## src/rtl/sub1_pkg.sv

```systemverilog
// Shared types and frame layout for sub1 and its upstream loader.
package sub1_pkg;

    typedef logic [3:0] my_t;

    // Frame = header + 8 payload bytes + checksum; FRAME_LEN excludes the header.
    localparam int FRAME_LEN = 9;

    // Payload byte offsets (idx inside PAY).
    localparam logic [2:0] OFF_B0 = 3'd0;  // a, b, rsvd, e
    localparam logic [2:0] OFF_F  = 3'd1;  // f[0], f[1]
    localparam logic [2:0] OFF_C0 = 3'd2;
    localparam logic [2:0] OFF_C1 = 3'd3;
    localparam logic [2:0] OFF_C2 = 3'd4;
    localparam logic [2:0] OFF_D0 = 3'd5;
    localparam logic [2:0] OFF_D1 = 3'd6;
    localparam logic [2:0] OFF_D2 = 3'd7;  // last payload byte; checksum follows

    typedef enum logic [1:0] {
        IDLE = 2'd0,
        PAY  = 2'd1,
        CHK  = 2'd2
    } state_t;

endpackage

```

## src/rtl/sub1_loader.sv

```systemverilog
// Byte-stream deframer feeding sub1: header, 8 payload bytes, XOR checksum.
// Fields land in shadow registers and are committed atomically on a good checksum.
module sub1_loader
    import sub1_pkg::*;
#(
    parameter logic [7:0]  HDR     = 8'hA5,
    parameter int unsigned TMO_CYC = 256,
    parameter int unsigned ERR_W   = 8
) (
    input  logic             clk,
    input  logic             rst_n,
    input  logic [7:0]       in_data,
    input  logic             in_valid,
    output logic             in_ready,
    output logic             a,
    output logic [1:0]       b,
    output logic [0:2][7:0]  c,
    output logic [7:0]       d [0:2],
    output my_t              e,
    output my_t [1:0]        f,
    output logic             upd,
    output logic             err,
    output logic [ERR_W-1:0] err_cnt
);

    localparam int unsigned   TW       = (TMO_CYC > 1) ? $clog2(TMO_CYC) : 1;
    localparam logic [TW-1:0] TMO_LAST = TW'((TMO_CYC > 0) ? (TMO_CYC - 1) : 0);

    state_t        state_q, state_d;
    logic [2:0]    idx_q;
    logic [TW-1:0] tmo_q;
    logic [7:0]    csum_q;
    logic          rdy_q;

    // Shadow copies of the field set, never driven onto the outputs directly.
    logic          sa;
    logic [1:0]    sb;
    my_t           se;
    my_t [1:0]     sf;
    logic [0:2][7:0] sc;
    logic [7:0]    sd [0:2];

    logic xfer, tmo_hit, commit, drop;

    assign in_ready = rdy_q;
    assign xfer     = in_valid & rdy_q;

    // Next-state: header hunt, payload count, checksum verdict, idle timeout.
    always_comb begin
        state_d = state_q;
        commit  = 1'b0;
        drop    = 1'b0;
        tmo_hit = (TMO_CYC != 0) && (state_q != IDLE) && !xfer && (tmo_q == TMO_LAST);
        case (state_q)
            IDLE: begin
                if (xfer && in_data == HDR) state_d = PAY;
            end
            PAY: begin
                if (xfer && idx_q == OFF_D2) begin
                    state_d = CHK;
                end else if (tmo_hit) begin
                    state_d = IDLE;
                    drop    = 1'b1;
                end
            end
            CHK: begin
                if (xfer) begin
                    state_d = IDLE;
                    if (in_data == csum_q) commit = 1'b1;
                    else                   drop   = 1'b1;
                end else if (tmo_hit) begin
                    state_d = IDLE;
                    drop    = 1'b1;
                end
            end
            default: state_d = IDLE;
        endcase
    end

    // State register.
    always_ff @(posedge clk or negedge rst_n) begin
        if (!rst_n) state_q <= IDLE;
        else        state_q <= state_d;
    end

    // Payload capture into shadow regs, running checksum and idle counter.
    always_ff @(posedge clk or negedge rst_n) begin
        if (!rst_n) begin
            idx_q  <= '0;
            tmo_q  <= '0;
            csum_q <= '0;
            sa     <= 1'b0;
            sb     <= '0;
            se     <= '0;
            sf     <= '0;
            sc     <= '0;
            sd     <= '{default: '0};
        end else if (state_q == IDLE) begin
            idx_q  <= '0;
            tmo_q  <= '0;
            csum_q <= '0;
        end else if (xfer) begin
            tmo_q <= '0;
            if (state_q == PAY) begin
                idx_q  <= idx_q + 3'd1;
                csum_q <= csum_q ^ in_data;
                case (idx_q)
                    OFF_B0: begin
                        sa <= in_data[0];
                        sb <= in_data[2:1];
                        se <= in_data[7:4];
                    end
                    OFF_F:  sf    <= in_data;
                    OFF_C0: sc[0] <= in_data;
                    OFF_C1: sc[1] <= in_data;
                    OFF_C2: sc[2] <= in_data;
                    OFF_D0: sd[0] <= in_data;
                    OFF_D1: sd[1] <= in_data;
                    default: sd[2] <= in_data;
                endcase
            end
        end else begin
            // Wraps harmlessly: the hit returns the FSM to IDLE, which clears it.
            tmo_q <= tmo_q + 1'b1;
        end
    end

    // Committed outputs, status pulses, saturating drop counter, ready.
    always_ff @(posedge clk or negedge rst_n) begin
        if (!rst_n) begin
            a       <= 1'b0;
            b       <= '0;
            c       <= '0;
            d       <= '{default: '0};
            e       <= '0;
            f       <= '0;
            upd     <= 1'b0;
            err     <= 1'b0;
            err_cnt <= '0;
            rdy_q   <= 1'b0;
        end else begin
            rdy_q <= 1'b1;
            upd   <= commit;
            err   <= drop;
            if (commit) begin
                a <= sa;
                b <= sb;
                c <= sc;
                d <= sd;
                e <= se;
                f <= sf;
            end
            if (drop && err_cnt != '1) err_cnt <= err_cnt + 1'b1;
        end
    end

endmodule

```

## config.mk

```make
export PLATFORM = ihp-sg13g2
export DESIGN_NAME = sub1_loader
export DESIGN_NICKNAME = d
export VERILOG_FILES = /design/src/rtl/sub1_pkg.sv /design/src/rtl/sub1_loader.sv
export SDC_FILE = /design/constraint.sdc
export NUM_CORES = 1
export LEC_CHECK = 0
export ABC_AREA = 1
export BUFFER_PORTS_ARGS = -buffer_cell sg13g2_buf_2
export CORE_ASPECT_RATIO = 1.2
export CORE_MARGIN = 20
export CORE_UTILIZATION = 50
export CTS_CLUSTER_DIAMETER = 60
export DETAILED_ROUTE_END_ITERATION = 10
export PLACE_DENSITY_LB_ADDON = 0.12
export REMOVE_ABC_BUFFERS = 1
export SETUP_SLACK_MARGIN = 0.02
export SKIP_LAST_GASP = 1
export SYNTH_ARGS = -nofsm -noshare
export SYNTH_HDL_FRONTEND = slang
export SYNTH_SLANG_ARGS = --single-unit
```

## constraint.sdc

```tcl
create_clock -name clk -period 2.85 [get_ports clk]
set_input_delay 0.1425 -clock clk [delete_from_list [all_inputs] [get_ports clk]]
set_output_delay 0.1425 -clock clk [all_outputs]
set_load 0.05 [all_outputs]
```

==> results.sh, run 1 <==
export IMPL_power_density_mw_per_mm2=395
export IMPL_yosysTopAreaCellShare_pct=66.7
export IMPL_cts_buffers_inserted=49
export IMPL_wirelength_mm=19.8
export IMPL_io_buffers=84
export IMPL_seq_area_frac_synth_pct=66.7
export IMPL_reg2regPathDepth=9
export IMPL_syn_cell_area_mm2=0.0116
export IMPL_cts_tree="done"
export IMPL_drv_fanout=1
export IMPL_cap_violations=0
export IMPL_synth_seq_cells=158
export IMPL_crit_reg2reg_launch="csum_q[2]$_DFFE_PN0P_"
export IMPL_drc=0
export IMPL_ctsHoldBuffers=0
export IMPL_yosysUniqueCellTypes=27
export IMPL_cp_slowest_stage_delay_ps=230
export IMPL_yosysTopAreaCell="dfrbpq_1"
export IMPL_setup_viol=0
export IMPL_cts_root_buf="buf_8"
export IMPL_pin_count=85
export IMPL_cp_top_family="buffers and inverters"
export IMPL_grt_first_pass_wirelength_mm=31.1
export IMPL_power_mw=5.56
export IMPL_finClkSkew_ps=9.26
export IMPL_clock_sinks=158
export IMPL_r2r_end="c[20]$_DFFE_PN0P_"
export IMPL_rows=43
export IMPL_synth_most_common_cell="dfrbpq_1"
export IMPL_synth_xor_area_share_pct=1.75
export IMPL_violations="max-fanout violations"
export IMPL_place_ws_ps=1070
export IMPL_cp_arrival_ps=1960
export IMPL_drt_iter0_drc=178
export IMPL_critPathLaunch="csum_q[2]$_DFFE_PN0P_"
export IMPL_h_tree_depth=5
export IMPL_fmax_mhz=583
export IMPL_critPathBufInv=3
export IMPL_crit_slowest_cell="buf_1"
export IMPL_placed_area_mm2=0.0126
export IMPL_final_core_util_pct=62.4
export IMPL_tightest_slew_ps=447
export IMPL_n_antenna_cell=0
export IMPL_fin_crit_sh_pct=60.1
export IMPL_synthToLayoutAreaGrowth_pct=21.3
export IMPL_worstSetupPathType="reg -> reg"
export IMPL_maxSlewHeadroom_pct=82.2
export IMPL_ys_flop_type="dfrbpq_1"
export IMPL_cts_clk_slew_worst_paths_ps=30
export IMPL_postCtsSetupRepairBufs=0
export IMPL_final_fill_count=1067
export IMPL_drive_above_1_share_pct=22.8
export IMPL_cp_depth=9
export IMPL_cts_resized=0
export IMPL_crit_fanout=8
export IMPL_period_needed_ps=1710
export IMPL_fin_ws_ps=1140
export IMPL_clockBufferDepth=3
export IMPL_drv_slew=0
export IMPL_gp_congestion=0.498
export IMPL_initial_utilization_pct=51.5
export IMPL_die_h_um=207
export IMPL_viasPerCell=5.97
export IMPL_drt_pass1_iter_count=7
export IMPL_ys_top_cells_by_count="158 x dfrbpq_1, 77 x nand2_1, 76 x o21ai_1, 63 x mux2_1, 31 x inv_1"
export IMPL_finalInstanceArea_mm2=0.0141
export IMPL_hold_viol_final=0
export IMPL_avgSynthCellArea_um2=21.6
export IMPL_wl_per_cell_um=28.2
export IMPL_path_cells="xnor2_1 -> nand2_1 -> nor3_1 -> nand2_1 -> nor2_1 -> buf_2 -> buf_1 -> buf_1 -> mux2_1"
export IMPL_netlist_instances=536
export IMPL_endpoint="c[20]$_DFFE_PN0P_"
export IMPL_grt_start_max_net_pins=17
export IMPL_ir_worst_vdd_mv=3.26
export IMPL_die_area_mm2=0.0370
export IMPL_synthTopCellsByArea="dfrbpq_1 67%, mux2_1 9.9%, o21ai_1 5.9%, nand2_1 4.8%, nand2_2 1.8%"
export IMPL_coreArea_mm2=0.0225
export IMPL_outcome="finished, violations left"
export IMPL_antenna_left=0
export IMPL_hp_class="in -> async"
export IMPL_rsz0062_at_grt="no"
export IMPL_cp_required_ps=3100
export IMPL_via_count=4191
export IMPL_synth_comb_area_leader="simple AND/OR/NAND/NOR gates"
export IMPL_dp_hpwl_mm=14.3
export IMPL_synthSimpleGateAreaFrac_pct=11.7
export IMPL_grt_pass1_vias=4542
export IMPL_ys_warn_count=1
export IMPL_end_kind="register"
export IMPL_muxShareOfSynthArea_pct=9.85
export IMPL_synth_compound_area_share_pct=6.41
export IMPL_dieWidth_um=179
export IMPL_nets=713
export IMPL_rrSetupSlack_ps=1140
export IMPL_cp_start_kind="register"
export IMPL_clk_latency_ps=370
export IMPL_antenna_found_initial=0
export IMPL_taps=0
export IMPL_p_leak_nw=637
export IMPL_overflow=0
export IMPL_grt_util_all_layers_pct=7.43
-- per-layer routing --
| metal | GRT usage, % | up-vias | routed length, um |
|---|---|---|---|
| Metal5 | 0 | - | 0 |
| Metal4 | 0 | 0 | 113 |
| Metal3 | 11.6 | 39 | 8610 |
| Metal2 | 18.8 | 1894 | 11000 |
| Metal1 | - | 2258 | - |
-- stage by stage --
| stage | hold WS [ps] | std cells | setup TNS, ps |
|---|---|---|---|
| finish | 31.6 | 702 | 0 |
| global route | 21.1 | 702 | 0 |
| CTS | 21.8 | 702 | 0 |
| detailed placement | 273 | 651 | 0 |
| global placement | 270 | 651 | 0 |
| floorplan | 240 | 509 | -12410 |
-- worst min path at each step --
stage / end / slack [ps] / startpoint
after detailed placement: tmo_q[0]$_DFF_PN0_ / 270 / tmo_q[0]$_DFF_PN0_
after global routing: err_cnt[6]$_DFFE_PN0P_ / 20 / rst_n
final: err_cnt[6]$_DFFE_PN0P_ / 30 / rst_n
after CTS: err_cnt[6]$_DFFE_PN0P_ / 20 / rst_n
after global placement: tmo_q[0]$_DFF_PN0_ / 270 / tmo_q[0]$_DFF_PN0_
after floorplan: a$_DFFE_PN0P_ / 240 / rst_n
-- sequential cells by signal, indices dropped and copies added, names as in the netlist --
register  flops
f             8
sd           24
sf            8
csum_q        8
sc           24
state_q       2
d            24
b             2
err_cnt       8
tmo_q         8
idx_q         3
sb            2
a             1
err           1
upd           1
sa            1
se            4
in_ready      1
e             4
c            24
-- kinds of logic (layout without fill, tap and decap cells) --
group                     Yosys count  in the layout
muxes                              63             63
other                               1              1
and+or+nand+nor                   160            160
buffers and inverters              59            225
xor gates and xnor gates           14             14
AOI/OAI and AO/OA                  81             81
DFF                               158            158
-- power by group --
part	switching (mW)	total, mW	internal (mW)
Combinational	0.0833	0.115	0.0318
Clock	0.714	2.38	1.66
Sequential	0.0174	3.06	3.05
Total	0.815	5.56	4.74
-- worst register-to-register path, stage by stage (launching register included) --
cell and delay [ps]:
dfrbpq_1 190, xnor2_1 110, nand2_1 60, nor3_1 110
nand2_1 90, nor2_1 180, buf_2 200, buf_1 230
buf_1 230, mux2_1 200
-- cell usage in the layout (no fill, tap or decap) --
cell and instances:
and2_1 1, nor2b_1 2, nor2b_2 3, a21o_1 1, buf_8 33, nand2_2 19, inv_1 33, nand4_1 8
nand3_1 13, tiehi 1, buf_2 85, xor2_1 8, nor2_1 17, buf_16 16, mux2_1 63, nor3_2 2
nor3_1 11, o21ai_1 76, xnor2_1 6, nand3b_1 1, nand2_1 77, nand2b_1 5, dfrbpq_1 158, a221oi_1 1
inv_2 1, nor2_2 1, buf_1 57, a21oi_1 3
-- layout make-up --
class	count	area, um2	share of cell area [%]
clock inverters	2	10.9	0.0773
tie cells	1	7.26	0.0516
clock buffers	49	1500	10.7
repair buffers	142	1180	8.42
multi-input cells	318	3450	24.5
inverters	32	176	1.25
flip-flops and latches	158	7740	55.0
Note: power is estimated with default switching activity, not from simulation.
==> run 2: changes to the inputs <==
==> constraint.sdc (replaced) <==
create_clock -name clk -period 1.6 [get_ports clk]
set_input_delay 0.08 -clock clk [delete_from_list [all_inputs] [get_ports clk]]
set_output_delay 0.08 -clock clk [all_outputs]
set_load 0.05 [all_outputs]
==> run 2 against run 1 <==
The flow still finishes with violations (max-fanout violations). Critical path depth unchanged. Die area unchanged. Cell count increased by 2.4%. Largest cell class unchanged. Largest power group unchanged. Highest routed layer unchanged.
==> results.sh, run 2 (synthesized netlist as in run 1, its figures left out) <==
export IMPL_die_h_um=207
export IMPL_wirelength_mm=20.1
export IMPL_antenna_found_initial=0
export IMPL_multi_input_area_mm2=0.00345
export IMPL_end_kind="register"
export IMPL_setup_tns_ps=0
export IMPL_tightest_slew_ps=426
export IMPL_clockBufferDepth=3
export IMPL_clk_latency_ps=360
export IMPL_regArea_mm2=0.00774
export IMPL_final_common_cell="dfrbpq_1"
export IMPL_taps=0
export IMPL_h_tree_depth=5
export IMPL_grt_first_pass_wirelength_mm=31.6
export IMPL_cts_resized=0
export IMPL_via_count=4278
export IMPL_ctsHoldBuffers=8
export IMPL_cp_required_ps=1820
export IMPL_coreArea_mm2=0.0225
export IMPL_cts_tree="done"
export IMPL_gp_congestion=0.509
export IMPL_cp_start_kind="input port"
export IMPL_place_ws_ps=179
export IMPL_postCtsSetupRepairBufs=0
export IMPL_outcome="finished, violations left"
export IMPL_fin_ws_ps=127
export IMPL_worstSetupPathType="in -> reg"
export IMPL_viasPerCell=5.95
export IMPL_hp_class="in -> reg"
export IMPL_final_fill_count=1077
export IMPL_drc=0
export IMPL_synthToLayoutAreaGrowth_pct=23.1
export IMPL_maxSlewHeadroom_pct=83.0
export IMPL_dp_hpwl_mm=14.4
export IMPL_grt_start_max_net_pins=17
export IMPL_p_leak_nw=622
export IMPL_violations="max-fanout violations"
export IMPL_final_cell_mix="158 x dfrbpq_1, 94 x buf_2, 77 x nand2_1, 76 x o21ai_1, 63 x mux2_1"
export IMPL_antenna_left=0
export IMPL_drive_above_1_share_pct=23.5
export IMPL_dieWidth_um=179
export IMPL_hold_viol_final=0
export IMPL_rsz0062_at_grt="no"
export IMPL_overflow=0
export IMPL_grt_util_all_layers_pct=7.53
export IMPL_grt_pass1_vias=4640
export IMPL_die_area_mm2=0.0370
export IMPL_setup_viol=0
export IMPL_finClkSkew_ps=5.71
export IMPL_crit_fanout=2
export IMPL_cts_clk_slew_worst_paths_ps=20
export IMPL_cp_arrival_ps=1690
export IMPL_drv_fanout=1
export IMPL_initial_utilization_pct=51.5
export IMPL_ir_worst_vdd_mv=7.89
export IMPL_drt_pass1_iter_count=4
export IMPL_cts_root_buf="buf_8"
export IMPL_pin_count=85
export IMPL_period_needed_ps=1470
export IMPL_drt_iter0_drc=176
export IMPL_power_density_mw_per_mm2=694
export IMPL_n_antenna_cell=0
export IMPL_fin_crit_sh_pct=92.1
export IMPL_clock_sinks=158
export IMPL_wl_per_cell_um=27.9
export IMPL_cts_buffers_inserted=49
export IMPL_io_buffers=84
export IMPL_fmax_mhz=679
export IMPL_rows=43
export IMPL_cap_violations=0
export IMPL_drv_slew=0
export IMPL_nets=730
[run 2: final cells by class]
class	count	area share, %
Sequential cell	158	54.2
Tie cell	1	0.0508
Multi-Input combinational cell	318	24.2
Clock buffer	49	10.5
Timing Repair Buffer	159	9.78
Clock inverter	2	0.0762
Inverter	32	1.23
[run 2: per-stage QoR]
stage / std cells / cell area (um2) / hold WS [ps] / utilization [%] / total power, mW
floorplan: 509 / 11400 / 177 / - / 5.59
global placement: 660 / 12600 / 270 / 56.1 / 5.71
detailed placement: 660 / 12600 / 281 / 56.1 / 5.71
CTS: 719 / 14300 / 14.4 / 63.4 / 9.95
global route: 719 / 14300 / 32.8 / 63.4 / 10.2
finish: 719 / 14300 / 37.5 / 63.4 / 9.91
[run 2: power by group]
group          internal [mW]  switching (mW)
Clock                   2.96            1.27
Sequential              5.43          0.0325
Combinational         0.0679           0.151
[run 2: worst max-delay path, cell delays in order]
cell and delay, ps:
dlygate4sd3_1 360, buf_2 80, inv_1 40, nand4_1 110
nor3_1 100, dlygate4sd3_1 390, a21oi_1 60, dlygate4sd3_1 390
a221oi_1 80
[run 2: routing by layer]
metal	vias to the layer above	global-route usage (%)	wire length, um
Metal2	1939	19.3	11100
Metal3	46	11.6	8620
Metal5	-	0	0
Metal1	2293	-	-
Metal4	0	0	407
[run 2: worst paths after layout]
| kind | slack, ps | startpoint | endpoint | depth (start not counted) |
|---|---|---|---|---|
| worst max-delay path | 130 | in_data[1] | state_q[0]$_DFFE_PN0P_ | 9 |
| worst min-delay path | 40 | in_valid | state_q[1]$_DFFE_PN0P_ | 4 |
| worst max register to register | 160 | tmo_q[0]$_DFF_PN0_ | err_cnt[2]$_DFFE_PN0P_ | 9 |
| worst min register to register | 290 | sd[16]$_DFFE_PN0P_ | sd[16]$_DFFE_PN0P_ | 2 |
| max in group asynchronous | 640 | rst_n | f[5]$_DFFE_PN0P_ | 5 |
| min in group asynchronous | 340 | rst_n | tmo_q[2]$_DFF_PN0_ | 2 |
==> run 3: changes to the inputs <==
==> constraint.sdc (replaced) <==
create_clock -name clk -period 1.6 [get_ports clk]
set_input_delay 0.24 -clock clk [delete_from_list [all_inputs] [get_ports clk]]
set_output_delay 0.24 -clock clk [all_outputs]
set_load 0.05 [all_outputs]
==> run 3 against run 2 <==
The run still ends with max-fanout violations unresolved. Utilization hardly changed. Largest power group unchanged. Cell count decreased by 0.28%. Total power barely moved. Sequential share of layout area barely moved. Register-to-register slack improved by 80 ps. Count of clock-buffer cells in the layout unchanged. Critical path type is now reg -> reg. First-iteration DRC count is 8.5% lower. Sequential cell count stayed put. Maximum frequency grew 8.7%. Critical path depth increased by 2. Wire length is 0.60% higher.
==> results.sh, run 3 (synthesized netlist as in run 1, its figures left out) <==
export IMPL_violations="max-fanout violations"
export IMPL_p_leak_nw=619
export IMPL_gp_congestion=0.504
export IMPL_holdPathEnd="state_q[0]$_DFFE_PN0P_"
export IMPL_cp_start_kind="register"
export IMPL_ir_worst_vdd_mv=13.9
export IMPL_postCtsSetupRepairBufs=0
export IMPL_die_h_um=207
export IMPL_power_density_mw_per_mm2=695
export IMPL_final_fill_count=1087
export IMPL_cts_root_buf="buf_8"
export IMPL_hold_viol_final=0
export IMPL_cp_top_family="simple AND/OR/NAND/NOR gates"
export IMPL_grt_util_all_layers_pct=7.54
export IMPL_cts_buffers_inserted=49
export IMPL_final_core_util_pct=63.3
export IMPL_reg2regPathDepth=11
export IMPL_overflow=0
export IMPL_cp_arrival_ps=1600
export IMPL_viasPerCell=6.02
export IMPL_crit_reg2reg_launch="err_cnt[0]$_DFFE_PN0P_"
export IMPL_final_cell_mix="158 x dfrbpq_1, 88 x buf_2, 77 x nand2_1, 76 x o21ai_1, 63 x mux2_1"
export IMPL_antenna_left=0
export IMPL_clk_latency_ps=370
export IMPL_regArea_mm2=0.00774
export IMPL_hp_class="in -> reg"
export IMPL_wirelength_mm=20.2
export IMPL_via_count=4315
export IMPL_end_kind="register"
export IMPL_path_cells="nand2_2 -> nor2b_2 -> nand2_1 -> nor2b_2 -> nand2_1 -> nor2b_1 -> nand2_2 -> nand3_1 -> buf_4 -> nand2_2 -> nand2_2"
export IMPL_cap_violations=0
export IMPL_ctsHoldBuffers=0
export IMPL_cts_clk_slew_worst_paths_ps=30
export IMPL_min_from="in_data[6]"
export IMPL_worstSetupPathType="reg -> reg"
export IMPL_io_buffers=84
export IMPL_taps=0
export IMPL_initial_utilization_pct=51.5
export IMPL_dp_hpwl_mm=14.7
export IMPL_setup_viol=0
export IMPL_clockBufferDepth=3
export IMPL_drive_above_1_share_pct=23.7
export IMPL_n_antenna_cell=0
export IMPL_finClkSkew_ps=10.3
export IMPL_cp_required_ps=1840
export IMPL_antenna_found_initial=0
export IMPL_period_needed_ps=1360
export IMPL_drv_fanout=1
export IMPL_final_common_cell="dfrbpq_1"
export IMPL_drt_iter0_drc=161
export IMPL_die_area_mm2=0.0370
export IMPL_placed_area_mm2=0.0127
export IMPL_grt_pass1_vias=4585
export IMPL_hold_ws_ps=135
export IMPL_nets=728
export IMPL_synthToLayoutAreaGrowth_pct=23.0
export IMPL_setup_tns_ps=0
export IMPL_fin_crit_sh_pct=84.7
export IMPL_crit_top_cell="nand2_2"
export IMPL_dieWidth_um=179
export IMPL_wl_per_cell_um=28.2
export IMPL_outcome="finished, violations left"
export IMPL_h_tree_depth=5
export IMPL_min_path_cells=4
export IMPL_fmax_mhz=738
export IMPL_cts_resized=0
export IMPL_crit_fanout=7
export IMPL_rows=43
export IMPL_drv_slew=0
export IMPL_clock_sinks=158
export IMPL_finalInstanceArea_mm2=0.0143
export IMPL_tightest_slew_ps=334
export IMPL_maxSlewHeadroom_pct=86.7
export IMPL_critPathBufInv=1
export IMPL_rrSetupSlack_ps=240
export IMPL_crit_slowest_cell="dfrbpq_1"
export IMPL_grt_start_max_net_pins=17
export IMPL_cp_slowest_stage_delay_ps=250
export IMPL_multi_input_area_mm2=0.00345
export IMPL_r2r_end="err_cnt[5]$_DFFE_PN0P_"
export IMPL_cts_tree="done"
export IMPL_drc=0
export IMPL_drt_pass1_iter_count=4
export IMPL_grt_first_pass_wirelength_mm=31.6
export IMPL_rsz0062_at_grt="no"
export IMPL_coreArea_mm2=0.0225
export IMPL_pin_count=85
## run 3: final cells by class
cell class | instances | area share, %
clock inverter | 2 | 0.0763
clock buffer | 49 | 10.5
inverter | 32 | 1.23
timing repair buffer | 157 | 9.71
multi-input combinational | 318 | 24.2
sequential | 158 | 54.2
tie | 1 | 0.0508
## run 3: power breakdown
group	switching, mW	internal [mW]	total (mW)
sequential	0.0342	5.43	5.46
combinational	0.150	0.0622	0.213
clock	1.29	2.96	4.25
total	1.47	8.45	9.92
## run 3: metrics by stage
stage / instances / total power, mW / worst slack, ps
after floorplan: 509 / 5.59 / -1440
after global placement: 665 / 5.71 / 180
after detailed placement: 665 / 5.72 / 146
after CTS: 716 / 9.97 / 133
after global routing: 717 / 10.2 / 93.2
final: 717 / 9.92 / 244
## run 3: worst reg2reg max path, stage by stage, from the launching register on
cell,delay (ps)
dfrbpq_1,250
nand2_2,90
nor2b_2,70
nand2_1,100
nor2b_2,80
nand2_1,80
nor2b_1,110
nand2_2,140
nand3_1,80
buf_4,140
nand2_2,60
nand2_2,30
## run 3: worst max path at each step
stage | start | end | slack [ps] | cells after the start
floorplan | in_ready$_DFF_PN0_ | a$_DFFE_PN0P_ | -1440 | 5
global placement | in_data[0] | d[6]$_DFFE_PN0P_ | 180 | 9
detailed placement | tmo_q[0]$_DFF_PN0_ | err_cnt[5]$_DFFE_PN0P_ | 150 | 9
CTS | tmo_q[0]$_DFF_PN0_ | err_cnt[5]$_DFFE_PN0P_ | 130 | 9
global route | tmo_q[0]$_DFF_PN0_ | err_cnt[1]$_DFFE_PN0P_ | 90 | 9
finish | err_cnt[0]$_DFFE_PN0P_ | err_cnt[5]$_DFFE_PN0P_ | 240 | 11
## run 3: layer usage
layer	part of all wire [%]	vias to the layer above	wire length (um)	GRT usage (%)
Metal5	0	-	0	0
Metal4	1.6	0	319	0
Metal3	43	51	8780	11.7
Metal2	55	1972	11100	19.3
Metal1	-	2292	-	-
